Note: the PDK is modified. The flow below ran on IHP SG13G2 with a modified .lib file, in which the cells' delays, pin capacitances and power were randomly rescaled. The results are therefore not those of the original IHP SG13G2. The other PDK files (.lef, .gds, wire RC) are unchanged.

### src/rtl/cam_gen_pkg.sv
// -----------------------------------------------------------------------------
// cam_gen_pkg
// Shared constants and helpers for the camera pattern generator:
//   - pattern mode encodings
//   - the eight colour-bar values (RGB565)
//   - LFSR seed, tap mask and single-step function
//   - frame geometry helpers (line length and frame height in PCLK/lines)
// -----------------------------------------------------------------------------
package cam_gen_pkg;

    localparam logic [1:0] MODE_RAMP  = 2'd0;
    localparam logic [1:0] MODE_BARS  = 2'd1;
    localparam logic [1:0] MODE_CHECK = 2'd2;
    localparam logic [1:0] MODE_LFSR  = 2'd3;

    // White, yellow, cyan, green, magenta, red, blue, black.
    localparam logic [15:0] BAR_COLORS [8] = '{
        16'hFFFF, 16'hFFE0, 16'h07FF, 16'h07E0,
        16'hF81F, 16'hF800, 16'h001F, 16'h0000
    };

    localparam logic [15:0] LFSR_SEED = 16'hACE1;
    // Right-shifting Fibonacci form of x^16+x^14+x^13+x^11+1:
    // feedback is the XOR of state bits 0, 2, 3 and 5.
    localparam logic [15:0] LFSR_TAPS = 16'h002D;

    function automatic logic [15:0] lfsr_step(input logic [15:0] s);
        return {^(s & LFSR_TAPS), s[15:1]};
    endfunction

    // PCLK cycles per line: active bytes plus horizontal blank.
    function automatic int calc_h_total(input int h_active, input int bpp,
                                        input int h_blank);
        return h_active * bpp + h_blank;
    endfunction

    // Lines per frame: vsync + back porch + active + front porch.
    function automatic int calc_v_total(input int vsync_lines, input int v_back,
                                        input int v_active, input int v_front);
        return vsync_lines + v_back + v_active + v_front;
    endfunction

endpackage

### src/rtl/cam_timing.sv
// -----------------------------------------------------------------------------
// cam_timing
// IDLE/RUN sequencer and line/frame counters for the camera pattern generator.
// All decoded outputs describe the position the counters move to on the
// coming edge, so the parent can register its outputs on that same edge and
// stay aligned with the counters (no sync/data skew).
//
// Ports:
//   clk           pixel clock, rising edge
//   rst_n         asynchronous active-low reset
//   en            run enable, only looked at in IDLE and on a frame's last cycle
//   vsync_d       next position lies in the vsync lines
//   href_d        next position carries an active data byte
//   frame_start_d next position is cycle 0 of a running frame
//   last_cycle    current position is the final cycle of a running frame
//   x_d           next pixel column (hcnt / BPP)
//   y_cell_d      bit 3 of the next active-line index (8-row cell parity)
//   byte_d        next byte index within the pixel (0 = first byte)
// -----------------------------------------------------------------------------
module cam_timing #(
    parameter int H_ACTIVE    = 640,
    parameter int V_ACTIVE    = 480,
    parameter int H_BLANK     = 144,
    parameter int VSYNC_LINES = 3,
    parameter int V_BACK      = 17,
    parameter int V_FRONT     = 10,
    parameter int BPP         = 2
) (
    input  logic        clk,
    input  logic        rst_n,
    input  logic        en,
    output logic        vsync_d,
    output logic        href_d,
    output logic        frame_start_d,
    output logic        last_cycle,
    output logic [15:0] x_d,
    output logic        y_cell_d,
    output logic        byte_d
);
    import cam_gen_pkg::*;

    localparam int H_TOTAL   = calc_h_total(H_ACTIVE, BPP, H_BLANK);
    localparam int V_TOTAL   = calc_v_total(VSYNC_LINES, V_BACK, V_ACTIVE, V_FRONT);
    localparam int HCW       = $clog2(H_TOTAL + 1);
    localparam int VCW       = $clog2(V_TOTAL + 1);
    localparam int H_BYTES   = H_ACTIVE * BPP;
    localparam int ACT_FIRST = VSYNC_LINES + V_BACK;
    localparam int ACT_END   = ACT_FIRST + V_ACTIVE;

    localparam logic [0:0] ST_IDLE = 1'b0;
    localparam logic [0:0] ST_RUN  = 1'b1;

    logic [0:0]     state_q, state_d;
    logic [HCW-1:0] hcnt_q, hcnt_d;
    logic [VCW-1:0] vcnt_q, vcnt_d;
    logic           line_end;
    logic           frame_end;
    logic           run_d;
    logic           active_line_d;

    always_comb begin
        state_d   = state_q;
        hcnt_d    = hcnt_q;
        vcnt_d    = vcnt_q;
        line_end  = (hcnt_q == HCW'(H_TOTAL - 1));
        frame_end = (state_q == ST_RUN) && line_end && (vcnt_q == VCW'(V_TOTAL - 1));

        case (state_q)
            ST_IDLE: begin
                // Counters already sit at 0, so the first RUN edge is cycle 0.
                if (en) begin
                    state_d = ST_RUN;
                end
            end
            default: begin
                if (frame_end) begin
                    hcnt_d = '0;
                    vcnt_d = '0;
                    if (!en) begin
                        state_d = ST_IDLE;
                    end
                end else if (line_end) begin
                    hcnt_d = '0;
                    vcnt_d = vcnt_q + VCW'(1);
                end else begin
                    hcnt_d = hcnt_q + HCW'(1);
                end
            end
        endcase
    end

    always_ff @(posedge clk or negedge rst_n) begin
        if (!rst_n) begin
            state_q <= ST_IDLE;
            hcnt_q  <= '0;
            vcnt_q  <= '0;
        end else begin
            state_q <= state_d;
            hcnt_q  <= hcnt_d;
            vcnt_q  <= vcnt_d;
        end
    end

    // Decode of the upcoming position.
    always_comb begin
        run_d         = (state_d == ST_RUN);
        active_line_d = (vcnt_d >= VCW'(ACT_FIRST)) && (vcnt_d < VCW'(ACT_END));
        vsync_d       = run_d && (vcnt_d < VCW'(VSYNC_LINES));
        href_d        = run_d && active_line_d && (hcnt_d < HCW'(H_BYTES));
        frame_start_d = run_d && (hcnt_d == '0) && (vcnt_d == '0);
        last_cycle    = frame_end;
        if (BPP == 2) begin
            x_d    = 16'(hcnt_d >> 1);
            byte_d = hcnt_d[0];
        end else begin
            x_d    = 16'(hcnt_d);
            byte_d = 1'b0;
        end
        // Only the 8-row cell parity of y is needed downstream.
        y_cell_d = 1'((16'(vcnt_d) - 16'(ACT_FIRST)) >> 3);
    end

endmodule

### src/rtl/cam_pattern_gen.sv
// -----------------------------------------------------------------------------
// cam_pattern_gen
// OV7670-style camera stimulus source: VSYNC / HREF / byte data with selectable
// test patterns (ramp, colour bars, checkerboard, LFSR noise). Start/stop is
// frame-granular; MODE is latched at each frame start.
//
// Ports:
//   PCLK        pixel clock, rising edge
//   RST_N       asynchronous active-low reset
//   EN          run enable, honoured only at frame boundaries
//   MODE[1:0]   pattern select, latched at frame start
//   CamVsync    high during the vsync lines
//   CamHsync    HREF, high exactly while a data byte is driven
//   CamData     pixel byte stream, 0 outside HREF
//   FrameStart  one-cycle pulse on cycle 0 of each frame
//   FrameCnt    completed-frame count, wraps at 255
// -----------------------------------------------------------------------------
module cam_pattern_gen #(
    parameter int H_ACTIVE    = 640,
    parameter int V_ACTIVE    = 480,
    parameter int H_BLANK     = 144,
    parameter int VSYNC_LINES = 3,
    parameter int V_BACK      = 17,
    parameter int V_FRONT     = 10,
    parameter int BPP         = 2
) (
    input  logic       PCLK,
    input  logic       RST_N,
    input  logic       EN,
    input  logic [1:0] MODE,
    output logic       CamVsync,
    output logic       CamHsync,
    output logic [7:0] CamData,
    output logic       FrameStart,
    output logic [7:0] FrameCnt
);
    import cam_gen_pkg::*;

    localparam int BAR_PX = H_ACTIVE / 8;

    logic        vsync_d, href_d, frame_start_d, last_cycle, byte_d, y_cell_d;
    logic [15:0] x_d;

    cam_timing #(
        .H_ACTIVE    (H_ACTIVE),
        .V_ACTIVE    (V_ACTIVE),
        .H_BLANK     (H_BLANK),
        .VSYNC_LINES (VSYNC_LINES),
        .V_BACK      (V_BACK),
        .V_FRONT     (V_FRONT),
        .BPP         (BPP)
    ) u_timing (
        .clk           (PCLK),
        .rst_n         (RST_N),
        .en            (EN),
        .vsync_d       (vsync_d),
        .href_d        (href_d),
        .frame_start_d (frame_start_d),
        .last_cycle    (last_cycle),
        .x_d           (x_d),
        .y_cell_d      (y_cell_d),
        .byte_d        (byte_d)
    );

    logic        vsync_q, href_q, frame_start_q;
    logic [7:0]  data_q, data_d;
    logic [7:0]  frame_cnt_q, frame_cnt_d;
    logic [1:0]  mode_q, mode_d;
    logic [15:0] lfsr_q, lfsr_d;
    logic        pix_last_q, pix_last_d;
    logic [15:0] pixel;
    logic [2:0]  bar_idx;
    logic [7:0]  byte_sel;

    always_comb begin
        // The count bumps on the edge leaving a frame's last cycle, so every
        // cycle of a frame (including its checker phase) sees one stable value.
        frame_cnt_d = last_cycle ? frame_cnt_q + 8'd1 : frame_cnt_q;
        mode_d      = frame_start_d ? MODE : mode_q;

        // lfsr_q is the value of the pixel currently on the bus; it advances
        // after that pixel's last byte and restarts with every frame.
        lfsr_d = lfsr_q;
        if (frame_start_d) begin
            lfsr_d = LFSR_SEED;
        end else if (pix_last_q) begin
            lfsr_d = lfsr_step(lfsr_q);
        end

        bar_idx = 3'(x_d / 16'(BAR_PX));
        pixel   = 16'h0000;
        case (mode_d)
            MODE_RAMP:  pixel = {x_d[7:0], x_d[7:0]};
            MODE_BARS:  pixel = BAR_COLORS[bar_idx];
            MODE_CHECK: pixel = {16{x_d[3] ^ y_cell_d ^ frame_cnt_d[0]}};
            MODE_LFSR:  pixel = lfsr_d;
            default:    pixel = lfsr_d;
        endcase

        if (BPP == 2) begin
            byte_sel = byte_d ? pixel[7:0] : pixel[15:8];
        end else begin
            byte_sel = pixel[7:0];
        end
        data_d     = href_d ? byte_sel : 8'h00;
        pix_last_d = href_d && ((BPP == 1) || byte_d);
    end

    always_ff @(posedge PCLK or negedge RST_N) begin
        if (!RST_N) begin
            vsync_q       <= 1'b0;
            href_q        <= 1'b0;
            data_q        <= 8'h00;
            frame_start_q <= 1'b0;
            frame_cnt_q   <= 8'h00;
            mode_q        <= 2'd0;
            lfsr_q        <= LFSR_SEED;
            pix_last_q    <= 1'b0;
        end else begin
            vsync_q       <= vsync_d;
            href_q        <= href_d;
            data_q        <= data_d;
            frame_start_q <= frame_start_d;
            frame_cnt_q   <= frame_cnt_d;
            mode_q        <= mode_d;
            lfsr_q        <= lfsr_d;
            pix_last_q    <= pix_last_d;
        end
    end

    assign CamVsync   = vsync_q;
    assign CamHsync   = href_q;
    assign CamData    = data_q;
    assign FrameStart = frame_start_q;
    assign FrameCnt   = frame_cnt_q;

endmodule

### config.mk
export PLATFORM = ihp-sg13g2
export DESIGN_NAME = cam_pattern_gen
export DESIGN_NICKNAME = d
export VERILOG_FILES = /design/src/rtl/cam_gen_pkg.sv /design/src/rtl/cam_timing.sv /design/src/rtl/cam_pattern_gen.sv
export SDC_FILE = /design/constraint.sdc
export NUM_CORES = 1
export LEC_CHECK = 0
export BUFFER_PORTS_ARGS = -buffer_cell sg13g2_buf_2
export CAP_MARGIN = 20
export CORE_MARGIN = 24
export CORE_UTILIZATION = 30
export DETAILED_ROUTE_END_ITERATION = 10
export LIB_FILES = /design/modified/sg13g2_stdcell_typ_1p20V_25C.lib
export PLACE_DENSITY_LB_ADDON = 0.1
export SETUP_SLACK_MARGIN = 0.5
export SLEW_MARGIN = 20
export SYNTH_ARGS = -nofsm -noshare
export SYNTH_HDL_FRONTEND = slang
export SYNTH_SLANG_ARGS = --single-unit
### constraint.sdc
create_clock -name PCLK -period 3.8 [get_ports PCLK]
set_clock_uncertainty 0.15 [all_clocks]
set_input_delay 0.19 -clock PCLK [delete_from_list [all_inputs] [get_ports PCLK]]
set_output_delay 0.19 -clock PCLK [all_outputs]
set_load 0.01 [all_outputs]
### ihp-sg13g2_excerpts/config.mk
# Excerpt of ihp-sg13g2/config.mk
# A value set with ?= is a default, which the design's own settings replace.
export DONT_USE_CELLS += \
sg13g2_lgcp_1 \
sg13g2_sighold \
sg13g2_slgcp_1 \
sg13g2_dfrbp_2
export CORE_MARGIN ?= 17.5
export PLACE_DENSITY ?= 0.65
export MIN_ROUTING_LAYER    ?= Metal2
export MAX_ROUTING_LAYER    ?= Metal5
### ihp-sg13g2_excerpts/tech.lef
# Excerpt of ihp-sg13g2/lef/sg13g2_tech.lef
LAYER Metal2
  TYPE ROUTING ;
  DIRECTION VERTICAL ;
  PITCH 0.48 ;
  WIDTH 0.20 ;
END Metal2
LAYER Metal3
  TYPE ROUTING ;
  DIRECTION HORIZONTAL ;
  PITCH 0.42 ;
  WIDTH 0.20 ;
END Metal3
LAYER Metal4
  TYPE ROUTING ;
  DIRECTION VERTICAL ;
  PITCH 0.48 ;
  WIDTH 0.20 ;
END Metal4
LAYER Metal5
  TYPE ROUTING ;
  DIRECTION HORIZONTAL ;
  PITCH 0.42 ;
  WIDTH 0.20 ;
END Metal5
# Excerpt of ihp-sg13g2/lef/sg13g2_stdcell.lef
SITE CoreSite
  CLASS CORE ;
  SIZE 0.48 BY 3.78 ;
END CoreSite
### ihp-sg13g2_excerpts/setRC.tcl
# Excerpt of ihp-sg13g2/setRC.tcl
# Resistance in kohm and capacitance in pF, per um of wire. Final timing uses extracted values instead.
set_layer_rc -layer Metal2 -resistance 2.53519E-03 -capacitance 1.69121E-04
set_layer_rc -layer Metal3 -resistance 1.54329E-03 -capacitance 1.82832E-04
set_layer_rc -layer Metal4 -resistance 6.31424E-04 -capacitance 1.66454E-04
set_layer_rc -layer Metal5 -resistance 6.84051E-04 -capacitance 8.57431E-05
set_wire_rc -signal -resistance 2.07259E-03 -capacitance 1.73072E-04
set_wire_rc -clock -resistance 2.48603E-03 -capacitance 1.44812E-04
### ihp-sg13g2_excerpts/modified/cells.lib
/* modified .lib: these are not the original PDK's values */
/* An excerpt, not the whole library; the values are the modified ones that the flow read. Cells:
   for some kinds of gate, the type with the most instances after synthesis. It also covers part of
   the worst setup path after layout. Some of that path's arcs have their delay table, with only the
   index points near the path's slews and loads. Further tables are examples, with their first few
   index points only. Other cells, attributes and tables are omitted. */
/* /design/modified/sg13g2_stdcell_typ_1p20V_25C.lib (modified) */
library (sg13g2_stdcell_typ_1p20V_25C) {
  delay_model : table_lookup;
  capacitive_load_unit (1,pf);
  leakage_power_unit : "1pW";
  time_unit : "1ns";
  voltage_unit : "1V";
  nom_voltage : 1.2;
  power_lut_template (POWER_7x7ds1) {
    variable_1 : input_transition_time;
    variable_2 : total_output_net_capacitance;
  }
  lu_table_template (TIMING_DELAY_7x7ds1) {
    variable_1 : input_net_transition;
    variable_2 : total_output_net_capacitance;
  }
  power_lut_template (passive_POWER_7x1ds1) {
    variable_1 : input_transition_time;
  }
  cell (sg13g2_a21oi_1) {
    area : 9.072;
    cell_leakage_power : 76.6996;
    pin (Y) {
      direction : "output";
      function : "!((A1*A2)+B1)";
      timing () {
        related_pin : "A2";
        timing_sense : negative_unate;
        timing_type : combinational;
        cell_rise (TIMING_DELAY_7x7ds1) {
          index_1 ("0.0186, 0.0966, 0.174");
          index_2 ("0.001, 0.0234");
          values ( \
            "0.0758248, 0.257302", \
            "0.114712, 0.303099", \
            "0.138188, 0.341517" \
          );
        }
      }
      internal_power () {
        related_pin : "B1";
        rise_power (POWER_7x7ds1) {
          index_1 ("0.0186, 0.0966, 0.174");
          index_2 ("0.001, 0.0234");
          values ( \
            "0.00308669, 0.00370255", \
            "0.00300488, 0.00336001", \
            "0.00321684, 0.00325465" \
          );
        }
      }
    }
    pin (A1) {
      direction : "input";
      capacitance : 0.0036167;
      rise_capacitance : 0.0035831;
      fall_capacitance : 0.0036503;
    }
    pin (A2) {
      direction : "input";
      capacitance : 0.00365939;
      rise_capacitance : 0.00371498;
      fall_capacitance : 0.00360379;
    }
    pin (B1) {
      direction : "input";
      capacitance : 0.00345395;
      rise_capacitance : 0.00353856;
      fall_capacitance : 0.00336935;
    }
  }
  cell (sg13g2_and2_1) {
    area : 9.072;
    cell_leakage_power : 107.336;
    pin (X) {
      direction : "output";
      function : "(A*B)";
      timing () {
        related_pin : "B";
        timing_sense : positive_unate;
        timing_type : combinational;
        cell_rise (TIMING_DELAY_7x7ds1) {
          index_1 ("0.0186, 0.0966");
          index_2 ("0.001, 0.0234");
          values ( \
            "0.0949583, 0.187207", \
            "0.136388, 0.229695" \
          );
        }
      }
    }
    pin (A) {
      direction : "input";
      capacitance : 0.0030765;
      rise_capacitance : 0.00307869;
      fall_capacitance : 0.0030743;
    }
    pin (B) {
      direction : "input";
      capacitance : 0.00306871;
      rise_capacitance : 0.00313329;
      fall_capacitance : 0.00300412;
    }
  }
  cell (sg13g2_buf_1) {
    area : 7.2576;
    cell_leakage_power : 80.5314;
    pin (X) {
      direction : "output";
      function : "A";
      timing () {
        related_pin : "A";
        timing_sense : positive_unate;
        timing_type : combinational;
        cell_rise (TIMING_DELAY_7x7ds1) {
          index_1 ("0.0186, 0.0966, 0.174");
          index_2 ("0.001, 0.0234");
          values ( \
            "0.057653, 0.133765", \
            "0.0962502, 0.173104", \
            "0.120394, 0.198104" \
          );
        }
      }
    }
    pin (A) {
      direction : "input";
      capacitance : 0.0028066;
      rise_capacitance : 0.00284299;
      fall_capacitance : 0.00277022;
    }
  }
  cell (sg13g2_dfrbpq_1) {
    area : 48.9888;
    cell_leakage_power : 433.939;
    pin (Q) {
      direction : "output";
      function : "IQ";
    }
    pin (CLK) {
      direction : "input";
      capacitance : 0.00404373;
      rise_capacitance : 0.00433525;
      fall_capacitance : 0.00370363;
      internal_power () {
        rise_power (passive_POWER_7x1ds1) {
          index_1 ("0.0186, 0.0966, 0.174");
          values ( \
            "0.0199947, 0.0192955, 0.0193433" \
          );
        }
      }
    }
    pin (D) {
      direction : "input";
      capacitance : 0.00207265;
      rise_capacitance : 0.00205791;
      fall_capacitance : 0.00208739;
    }
    pin (RESET_B) {
      direction : "input";
      capacitance : 0.00742652;
      rise_capacitance : 0.00744102;
      fall_capacitance : 0.00741443;
    }
    ff (IQ,IQN) {
      clear : "RESET_B'";
      clocked_on : "CLK";
      next_state : "D";
    }
  }
  cell (sg13g2_dfrbpq_2) {
    area : 50.8032;
    pin (Q) {
      direction : "output";
      function : "IQ";
      timing () {
        related_pin : "CLK";
        timing_sense : non_unate;
        timing_type : rising_edge;
        cell_rise (TIMING_DELAY_7x7ds1) {
          index_1 ("0.0186, 0.0966");
          index_2 ("0.001, 0.0468");
          values ( \
            "0.214373, 0.306234", \
            "0.262436, 0.354285" \
          );
        }
      }
    }
    pin (CLK) {
      direction : "input";
      capacitance : 0.00405743;
      rise_capacitance : 0.00434944;
      fall_capacitance : 0.00371674;
    }
    pin (D) {
      direction : "input";
      capacitance : 0.00207799;
      rise_capacitance : 0.00206346;
      fall_capacitance : 0.00209253;
    }
    pin (RESET_B) {
      direction : "input";
      capacitance : 0.00749085;
      rise_capacitance : 0.00750598;
      fall_capacitance : 0.00747825;
    }
    ff (IQ,IQN) {
      clear : "RESET_B'";
      clocked_on : "CLK";
      next_state : "D";
    }
  }
  cell (sg13g2_inv_1) {
    area : 5.4432;
    cell_leakage_power : 60.4831;
    pin (Y) {
      direction : "output";
      function : "!(A)";
      timing () {
        related_pin : "A";
        timing_sense : negative_unate;
        timing_type : combinational;
        cell_rise (TIMING_DELAY_7x7ds1) {
          index_1 ("0.0186, 0.0966");
          index_2 ("0.001, 0.0234, 0.039");
          values ( \
            "0.0230325, 0.0950845, 0.143513", \
            "0.0446134, 0.142664, 0.193023" \
          );
        }
      }
    }
    pin (A) {
      direction : "input";
      capacitance : 0.00301082;
      rise_capacitance : 0.00306516;
      fall_capacitance : 0.0029565;
    }
  }
  cell (sg13g2_mux2_1) {
    area : 18.144;
    cell_leakage_power : 229.095;
    pin (X) {
      direction : "output";
      function : "(!S*A0)+(S*A1)";
      timing () {
        related_pin : "A0";
        timing_sense : positive_unate;
        timing_type : combinational;
        cell_rise (TIMING_DELAY_7x7ds1) {
          index_1 ("0.0186, 0.0966, 0.174");
          index_2 ("0.001, 0.0234, 0.039");
          values ( \
            "0.120532, 0.228273, 0.295996", \
            "0.174713, 0.282962, 0.350832", \
            "0.211583, 0.321194, 0.389282" \
          );
        }
      }
    }
    pin (A0) {
      direction : "input";
      capacitance : 0.00350349;
      rise_capacitance : 0.00355699;
      fall_capacitance : 0.00344998;
    }
    pin (A1) {
      direction : "input";
      capacitance : 0.00363461;
      rise_capacitance : 0.00368789;
      fall_capacitance : 0.00358132;
    }
    pin (S) {
      direction : "input";
      capacitance : 0.00636339;
      rise_capacitance : 0.0064217;
      fall_capacitance : 0.00630508;
    }
  }
  cell (sg13g2_nand2_1) {
    area : 7.2576;
    cell_leakage_power : 77.1833;
    pin (Y) {
      direction : "output";
      function : "!(A*B)";
    }
    pin (A) {
      direction : "input";
      capacitance : 0.00331882;
      rise_capacitance : 0.00336679;
      fall_capacitance : 0.00327085;
    }
    pin (B) {
      direction : "input";
      capacitance : 0.00342484;
      rise_capacitance : 0.00356043;
      fall_capacitance : 0.00328923;
    }
  }
  cell (sg13g2_nand4_1) {
    area : 10.8864;
    pin (Y) {
      direction : "output";
      function : "!(A*B*C*D)";
      timing () {
        related_pin : "B";
        timing_sense : negative_unate;
        timing_type : combinational;
        cell_fall (TIMING_DELAY_7x7ds1) {
          index_1 ("0.0186, 0.0966, 0.174");
          index_2 ("0.001, 0.0234");
          values ( \
            "0.0990002, 0.346385", \
            "0.134975, 0.390903", \
            "0.160595, 0.433117" \
          );
        }
      }
    }
    pin (A) {
      direction : "input";
      capacitance : 0.00330168;
      rise_capacitance : 0.00333784;
      fall_capacitance : 0.00326552;
    }
    pin (B) {
      direction : "input";
      capacitance : 0.00346189;
      rise_capacitance : 0.00357303;
      fall_capacitance : 0.00335074;
    }
    pin (C) {
      direction : "input";
      capacitance : 0.00348343;
      rise_capacitance : 0.00360918;
      fall_capacitance : 0.00335768;
    }
    pin (D) {
      direction : "input";
      capacitance : 0.00344924;
      rise_capacitance : 0.00358946;
      fall_capacitance : 0.00330903;
    }
  }
  cell (sg13g2_nor2_1) {
    area : 7.2576;
    cell_leakage_power : 62.1926;
    pin (Y) {
      direction : "output";
      function : "!(A+B)";
      timing () {
        related_pin : "A";
        timing_sense : negative_unate;
        timing_type : combinational;
        cell_fall (TIMING_DELAY_7x7ds1) {
          index_1 ("0.0186, 0.0966, 0.174, 0.3294");
          index_2 ("0.001, 0.0234");
          values ( \
            "0.0261529, 0.0797259", \
            "0.0534942, 0.128177", \
            "0.0691734, 0.164991", \
            "0.0901584, 0.220532" \
          );
        }
      }
      internal_power () {
        related_pin : "B";
        rise_power (POWER_7x7ds1) {
          index_1 ("0.0186, 0.0966, 0.174");
          index_2 ("0.001, 0.0234");
          values ( \
            "0.00298437, 0.00354257", \
            "0.00287292, 0.00320416", \
            "0.00307879, 0.00317461" \
          );
        }
      }
    }
    pin (A) {
      direction : "input";
      capacitance : 0.00285824;
      rise_capacitance : 0.00283145;
      fall_capacitance : 0.00288503;
    }
    pin (B) {
      direction : "input";
      capacitance : 0.00274392;
      rise_capacitance : 0.0028132;
      fall_capacitance : 0.00267462;
    }
  }
  cell (sg13g2_o21ai_1) {
    area : 9.072;
    cell_leakage_power : 112.71;
    pin (Y) {
      direction : "output";
      function : "!((A1+A2)*B1)";
      timing () {
        related_pin : "A1";
        timing_sense : negative_unate;
        timing_type : combinational;
        cell_fall (TIMING_DELAY_7x7ds1) {
          index_1 ("0.0186, 0.0966, 0.174");
          index_2 ("0.001, 0.0234, 0.039");
          values ( \
            "0.0481964, 0.147039, 0.21434", \
            "0.0761407, 0.183617, 0.251404", \
            "0.0934814, 0.21455, 0.285015" \
          );
        }
      }
    }
    pin (A1) {
      direction : "input";
      capacitance : 0.00360756;
      rise_capacitance : 0.00370667;
      fall_capacitance : 0.00350844;
    }
    pin (A2) {
      direction : "input";
      capacitance : 0.00357444;
      rise_capacitance : 0.00377447;
      fall_capacitance : 0.00337442;
    }
    pin (B1) {
      direction : "input";
      capacitance : 0.0034343;
      rise_capacitance : 0.00353059;
      fall_capacitance : 0.00333801;
    }
  }
  cell (sg13g2_or3_1) {
    area : 12.7008;
    pin (X) {
      direction : "output";
      function : "(A+B+C)";
      timing () {
        related_pin : "A";
        timing_sense : positive_unate;
        timing_type : combinational;
        cell_rise (TIMING_DELAY_7x7ds1) {
          index_1 ("0.174, 0.3294");
          index_2 ("0.001, 0.0234, 0.039");
          values ( \
            "0.169214, 0.257005, 0.312417", \
            "0.221038, 0.312096, 0.367067" \
          );
        }
      }
    }
    pin (A) {
      direction : "input";
      capacitance : 0.00316496;
      rise_capacitance : 0.00317787;
      fall_capacitance : 0.00315207;
    }
    pin (B) {
      direction : "input";
      capacitance : 0.00308371;
      rise_capacitance : 0.00312854;
      fall_capacitance : 0.00303887;
    }
    pin (C) {
      direction : "input";
      capacitance : 0.00293176;
      rise_capacitance : 0.00304926;
      fall_capacitance : 0.00281427;
    }
  }
  cell (sg13g2_or4_1) {
    area : 14.5152;
    cell_leakage_power : 117.904;
    pin (X) {
      direction : "output";
      function : "(A+B+C+D)";
    }
    pin (A) {
      direction : "input";
      capacitance : 0.00315718;
      rise_capacitance : 0.00317324;
      fall_capacitance : 0.00314111;
    }
    pin (B) {
      direction : "input";
      capacitance : 0.00304652;
      rise_capacitance : 0.00308935;
      fall_capacitance : 0.00300371;
    }
    pin (C) {
      direction : "input";
      capacitance : 0.00300656;
      rise_capacitance : 0.00306875;
      fall_capacitance : 0.00294437;
    }
    pin (D) {
      direction : "input";
      capacitance : 0.00290639;
      rise_capacitance : 0.00303362;
      fall_capacitance : 0.00277917;
    }
  }
  cell (sg13g2_xnor2_1) {
    area : 14.5152;
    cell_leakage_power : 212.296;
    pin (Y) {
      direction : "output";
      function : "!(A^B)";
      timing () {
        related_pin : "A";
        timing_sense : non_unate;
        timing_type : combinational;
        cell_rise (TIMING_DELAY_7x7ds1) {
          index_1 ("0.0186, 0.0966, 0.174");
          index_2 ("0.001, 0.0234");
          values ( \
            "0.0864898, 0.2964", \
            "0.130281, 0.347547", \
            "0.157485, 0.391724" \
          );
        }
      }
    }
    pin (A) {
      direction : "input";
      capacitance : 0.00573423;
      rise_capacitance : 0.00576808;
      fall_capacitance : 0.00570037;
    }
    pin (B) {
      direction : "input";
      capacitance : 0.00519008;
      rise_capacitance : 0.0052118;
      fall_capacitance : 0.00516835;
    }
  }
}
(results with the modified .lib)
# Cells and area after synthesis, for the excerpt's cell types
# synth_cell_usage
lib_cell	n	total_area_um2
dfrbpq_1	59	2890.3
nor2_1	39	283.0
a21oi_1	34	308.4
nand2_1	33	239.5
o21ai_1	26	235.9
inv_1	23	125.2
xnor2_1	19	275.8
and2_1	17	154.2
nand4_1	13	141.5
buf_1	13	94.3
mux2_1	10	181.4
or4_1	4	58.1
or3_1	1	12.7
types not in the excerpt (22)	113	1358.7
all cells	404	6359.2

# Slew, load and delay along the final worst setup path
# With extracted wires. A load is pins plus wire; the timer also models wire resistance, so a delay can differ from the table's value at that load.
# layout_path_start
path_kind	reg-to-reg
launch_clk_at_ns	0.3776
# layout_path_arcs
lib_cell	arc	edges	input_wire_delay_ns	input_slew_ns	output_load_pF	arc_delay_ns
dfrbpq_2	CLK to Q	rise to rise	0.0000	0.0348	0.0283	0.2789
and4_2	D to X	rise to rise	0.0003	0.0877	0.0251	0.3288
buf_1	A to X	rise to rise	0.0003	0.1125	0.0076	0.1238
nand4_1	B to Y	rise to fall	0.0001	0.0492	0.0142	0.2610
a22oi_1	A1 to Y	fall to rise	0.0003	0.2684	0.0049	0.1931
buf_2	A to X	rise to rise	0.0000	0.1262	0.0182	0.1504
buf_1	A to X	rise to rise	0.0003	0.0583	0.0198	0.1415
nor2_1	A to Y	rise to fall	0.0001	0.1026	0.0048	0.0675
a221oi_1	A1 to Y	fall to rise	0.0000	0.0502	0.0101	0.2766
or3_1	A to X	rise to rise	0.0001	0.2599	0.0126	0.2444
and2_1	B to X	rise to rise	0.0001	0.0827	0.0084	0.1597
o21ai_1	A1 to Y	rise to fall	0.0000	0.0681	0.0107	0.1108
a21oi_1	A2 to Y	fall to rise	0.0002	0.0853	0.0156	0.2311
a21o_1	A1 to X	rise to rise	0.0002	0.2878	0.0074	0.2624
# layout_path_end
t_arrival_ns	3.2098
t_required_ns	3.8767
setup_slack_ns	0.6668

(results with the modified .lib)
==> Flow_metrics.wiki <==
{| class="wikitable"
! Metric !! Value
|-
| Outcome || finished with violations
|-
| Number of clock buffers inserted by TritonCTS || 17
|-
| Flop and latch count out of synthesis || 59
|-
| # diodes || 0
|-
| Number of optimization iterations in the first detailed-route pass || 4
|-
| Post-DP HPWL || 10,300 um
|-
| Standard cell core area || 20,300 um^2
|-
| I/O Pins || 24
|-
| Max-fanout violation count || 1
|-
| H-tree lvl count || 4
|-
| Number of standard cells after synthesis || between 400 and 500
|-
| Worst hold start || FrameCnt[7]$_DFFE_PN0P_
|-
| Combined global-route utilization of all metal layers || 0.0515
|-
| Critical Path Slowest Stage Cell || and4_2
|-
| Residual DRC count || 0
|-
| Ys Warns || 1
|-
| Number of nets with antenna violations after routing || 0
|-
| Slew at the pin closest to its max-slew limit || 0.381 ns
|-
| Worst slack on hold paths || 0.258 ns
|-
| Overall die area || about 37,000 um^2
|-
| Root buffer cell || buf_8
|-
| Layout area overhead || 22.6%
|-
| Final routed wire length divided by cell count || between 20 and 30 um
|-
| Synth Cell Area || 6360 um^2
|-
| Multi-input combinational cell area || around 3200 um^2
|-
| Most frequent CP cell || buf_1
|-
| # port buffers || 23
|-
| Skew-Pair Late Insertion Delay || 0.39 ns
|-
| Total via count in the routed design || between 3,000 and 4,000
|-
| Filler Cells Inserted || roughly 1,300
|-
| Max-cap check violation count || 0
|-
| Chip Height || ~190 um
|-
| Clock tree buffer depth || 2
|-
| Kind of path behind the tightest hold check || reg2reg
|-
| Worst Setup Start Kind || flop
|-
| Source of the worst register-to-register timing path || u_timing.hcnt_q[0]$_DFF_PN0_
|-
| Power per cell area || 489 nW/um^2
|-
| Number of endpoints failing setup at the final stage || 0
|-
| Global-route congestion overflow total || 0
|-
| Routed via count divided by cell count || 6.54
|-
| Delay of the slowest cell on the worst path || roughly 0.33 ns
|-
| Proportion of layout cells with a drive suffix above 1 || 0.180
|-
| Routed wire length || approximately 14,000 um
|-
| Total count of hold-check failures in the final report || 0
|-
| Leak pwr || 562 nW
|-
| Sequential fraction of the synthesis area || 0.455
|-
| Num tapcells || 0
|-
| Max Fclk || 0.319 GHz
|-
| Syn nets || a little over 400
|-
| Switching Share || 0.168
|-
| Register cell area after layout || 2900 um^2
|-
| Type of the worst setup path || reg2reg
|-
| Critical path data arrival time || ~3.2 ns
|-
| Critical Path End Type || flop
|-
| Number of global-route vias before repair || 3,243
|-
| Global-route wire length before repair || 21,600 um
|-
| First DRT Iteration DRCs || 161
|-
| Unrepaired setup endpoints after global routing || yes
|-
| Pin count of the biggest net entering global routing || 17
|-
| Chip Width || 194 um
|-
| Final critical-path share of the clock period || 0.825
|-
| Clock-pin slew on the worst setup and hold paths || 0.04 ns
|-
| Final estimated routing congestion in global placement || 0.464
|-
| Post-Syn Area per Cell || 15.7 um^2
|-
| Sequence of cells on the critical path || and4_2, buf_1, nand4_1, a22oi_1, buf_2, buf_1, nor2_1, a221oi_1, or3_1, and2_1, o21ai_1, a21oi_1, a21o_1
|-
| Total number of nets in the final design || 496
|-
| Number of antenna violations at the first check in global routing || 0
|-
| Endpoint required time on the critical path || between 3 and 4 ns
|-
| Share of power burned in registers || 0.468
|-
| Violations in the final reports || max-fanout violations
|-
| TritonCTS clock tree || built
|-
| Logic pwr share || 0.142
|-
| Total count of max-transition violations in the final report || 0
|-
| Largest driver fanout on the critical path || 6
|-
| Share of power burned in the clock network || 0.390
|-
| Standard-cell row count || 37
|-
| Clock sink count || 59
|-
| Rel. slew slack || 0.848
|-
| Total negative slack || 0 ns
|-
| Final Critical Period || 3.13 ns
|-
| Largest vdd supply drop || 0.00307 V
|-
| Effective utilization at floorplan || 0.313
|-
| Net switching power || about 0.00064 W
|-
| Distinct cell type count of the synthesized netlist || 35
|-
| Internal Pwr Total || 0.00317 W
|-
| Critical path startpoint || u_timing.hcnt_q[0]$_DFF_PN0_
|}
registers in the layout (all words and copies together) (netlist names), 2 cells and up:
signal           count
lfsr_q              16
u_timing.hcnt_q     11
u_timing.vcnt_q      9
CamData              8
FrameCnt             8
mode_q               2
critical path: cells and delay by family (launching register included):
kind | cells | cell delay [ns]
flops | 1 | 0.28
simple gates | 5 | 1.06
buf+inv | 3 | 0.41
compound gates | 5 | 1.07
final cells by class:
cell class	instances	area share
multi-input cells	298	0.407
repair buffers	92	0.0985
inverters	23	0.0170
flip-flops and latches	59	0.372
clock buffers	22	0.105
stage by stage:
step	cell area (um^2)	setup WS, ns	power (W)	utilization	std cells
after floorplan	6360	0.824	0.00219	-	404
after global placement	6610	0.332	0.00228	0.325	440
after detailed placement	6610	0.287	0.00227	0.325	440
after CTS	7570	0.477	0.00378	0.372	475
after global routing	7790	0.432	0.00392	0.383	494
final	7790	0.667	0.00381	0.383	494
cell families (layout without fill, tap and decap cells):
family / Yosys count / after routing / share of synthesized area
AND/OR/NAND/NOR: 175 / 175 / 0.256
AO/OA/AOI/OAI: 86 / 86 / 0.139
flip-flops: 59 / 59 / 0.455
buffers and inverters: 47 / 137 / 0.0559
XOR/XNOR: 26 / 26 / 0.0593
multiplexers: 11 / 11 / 0.0345
layout by cell type (no fill, tap or decap), types with 2 or more instances in the layout:
cell and instances:
and3_2 5, a21oi_1 31, dfrbpq_2 4, xnor2_1 19, nor2_2 2, dfrbpq_1 55, a22oi_1 7, nand2b_1 9
nand3b_1 5, nor4_1 6, buf_2 35, nand2_1 32, nor3_2 5, dlygate4sd3_1 4, buf_1 53, nand4_1 13
a21o_1 4, mux2_1 9, or4_1 4, inv_1 21, and4_1 2, nor2b_1 9, and2_1 16, nand2_2 2
nor2_1 39, a21oi_2 3, nand3_1 12, xor2_1 7, buf_16 16, nor3_1 5, nor4_2 4, o21ai_1 26
a221oi_1 14, buf_4 5
metal layers:
layer,global-route usage,vias up,wire length (um)
Metal4,0,3,319
Metal1,-,1645,-
Metal3,0.0847,87,6280
Metal2,0.126,1497,7110
Metal5,0,-,8
power groups by stage:
stage | Sequential [W] | Combinational [W] | Clock (W)
2_1_floorplan | 0.00177 | 0.000421 | 0
3_3_place_gp | 0.00179 | 0.000492 | 0
3_5_place_dp | 0.00179 | 0.000482 | 0
4_1_cts | 0.00178 | 0.000501 | 0.00150
5_1_grt | 0.00179 | 0.000591 | 0.00154
6_report | 0.00178 | 0.000542 | 0.00149
Yosys cell counts, drive strengths merged:
cell type	count	area share
a21o	5	0.010
a21oi	34	0.049
a221oi	14	0.032
a22oi	7	0.012
and2	17	0.024
and3	5	0.010
and4	3	0.0068
buf	24	0.036
dfrbpq	59	0.45
inv	23	0.020
mux2	10	0.029
mux4	1	0.0060
nand2	34	0.039
nand2b	9	0.013
nand3	12	0.017
nand3b	5	0.010
nand4	13	0.022
nor2	41	0.048
nor2b	9	0.013
nor3	10	0.017
nor4	10	0.022
o21ai	26	0.037
or2	2	0.0029
or3	1	0.0020
or4	4	0.0091
xnor2	19	0.043
xor2	7	0.016
path summary, 6_finish.rpt:
| path | end | slack (ns) | cells after the start |
|---|---|---|---|
| setup / recovery | CamData[7]$_DFF_PN0_ | 0.67 | 13 |
| hold / removal | FrameCnt[7]$_DFFE_PN0P_ | 0.26 | 1 |
| setup reg to reg | CamData[7]$_DFF_PN0_ | 0.67 | 13 |
| hold reg to reg | FrameCnt[7]$_DFFE_PN0P_ | 0.26 | 1 |
| max in group asynchronous | FrameCnt[0]$_DFF_PN0_ | 2.09 | 5 |
| min in group asynchronous | lfsr_q[3]$_DFF_PN0_ | 0.42 | 2 |
timing repair:
action,4_1_cts,5_1_grt
pin swaps,5,20
setup buffers,9,19
hold buffers,4,0
resized for setup,3,25
endpoints found under the setup margin,8,8
hold endpoints to repair,7,0
Note: power is estimated with default switching activity, not from simulation.
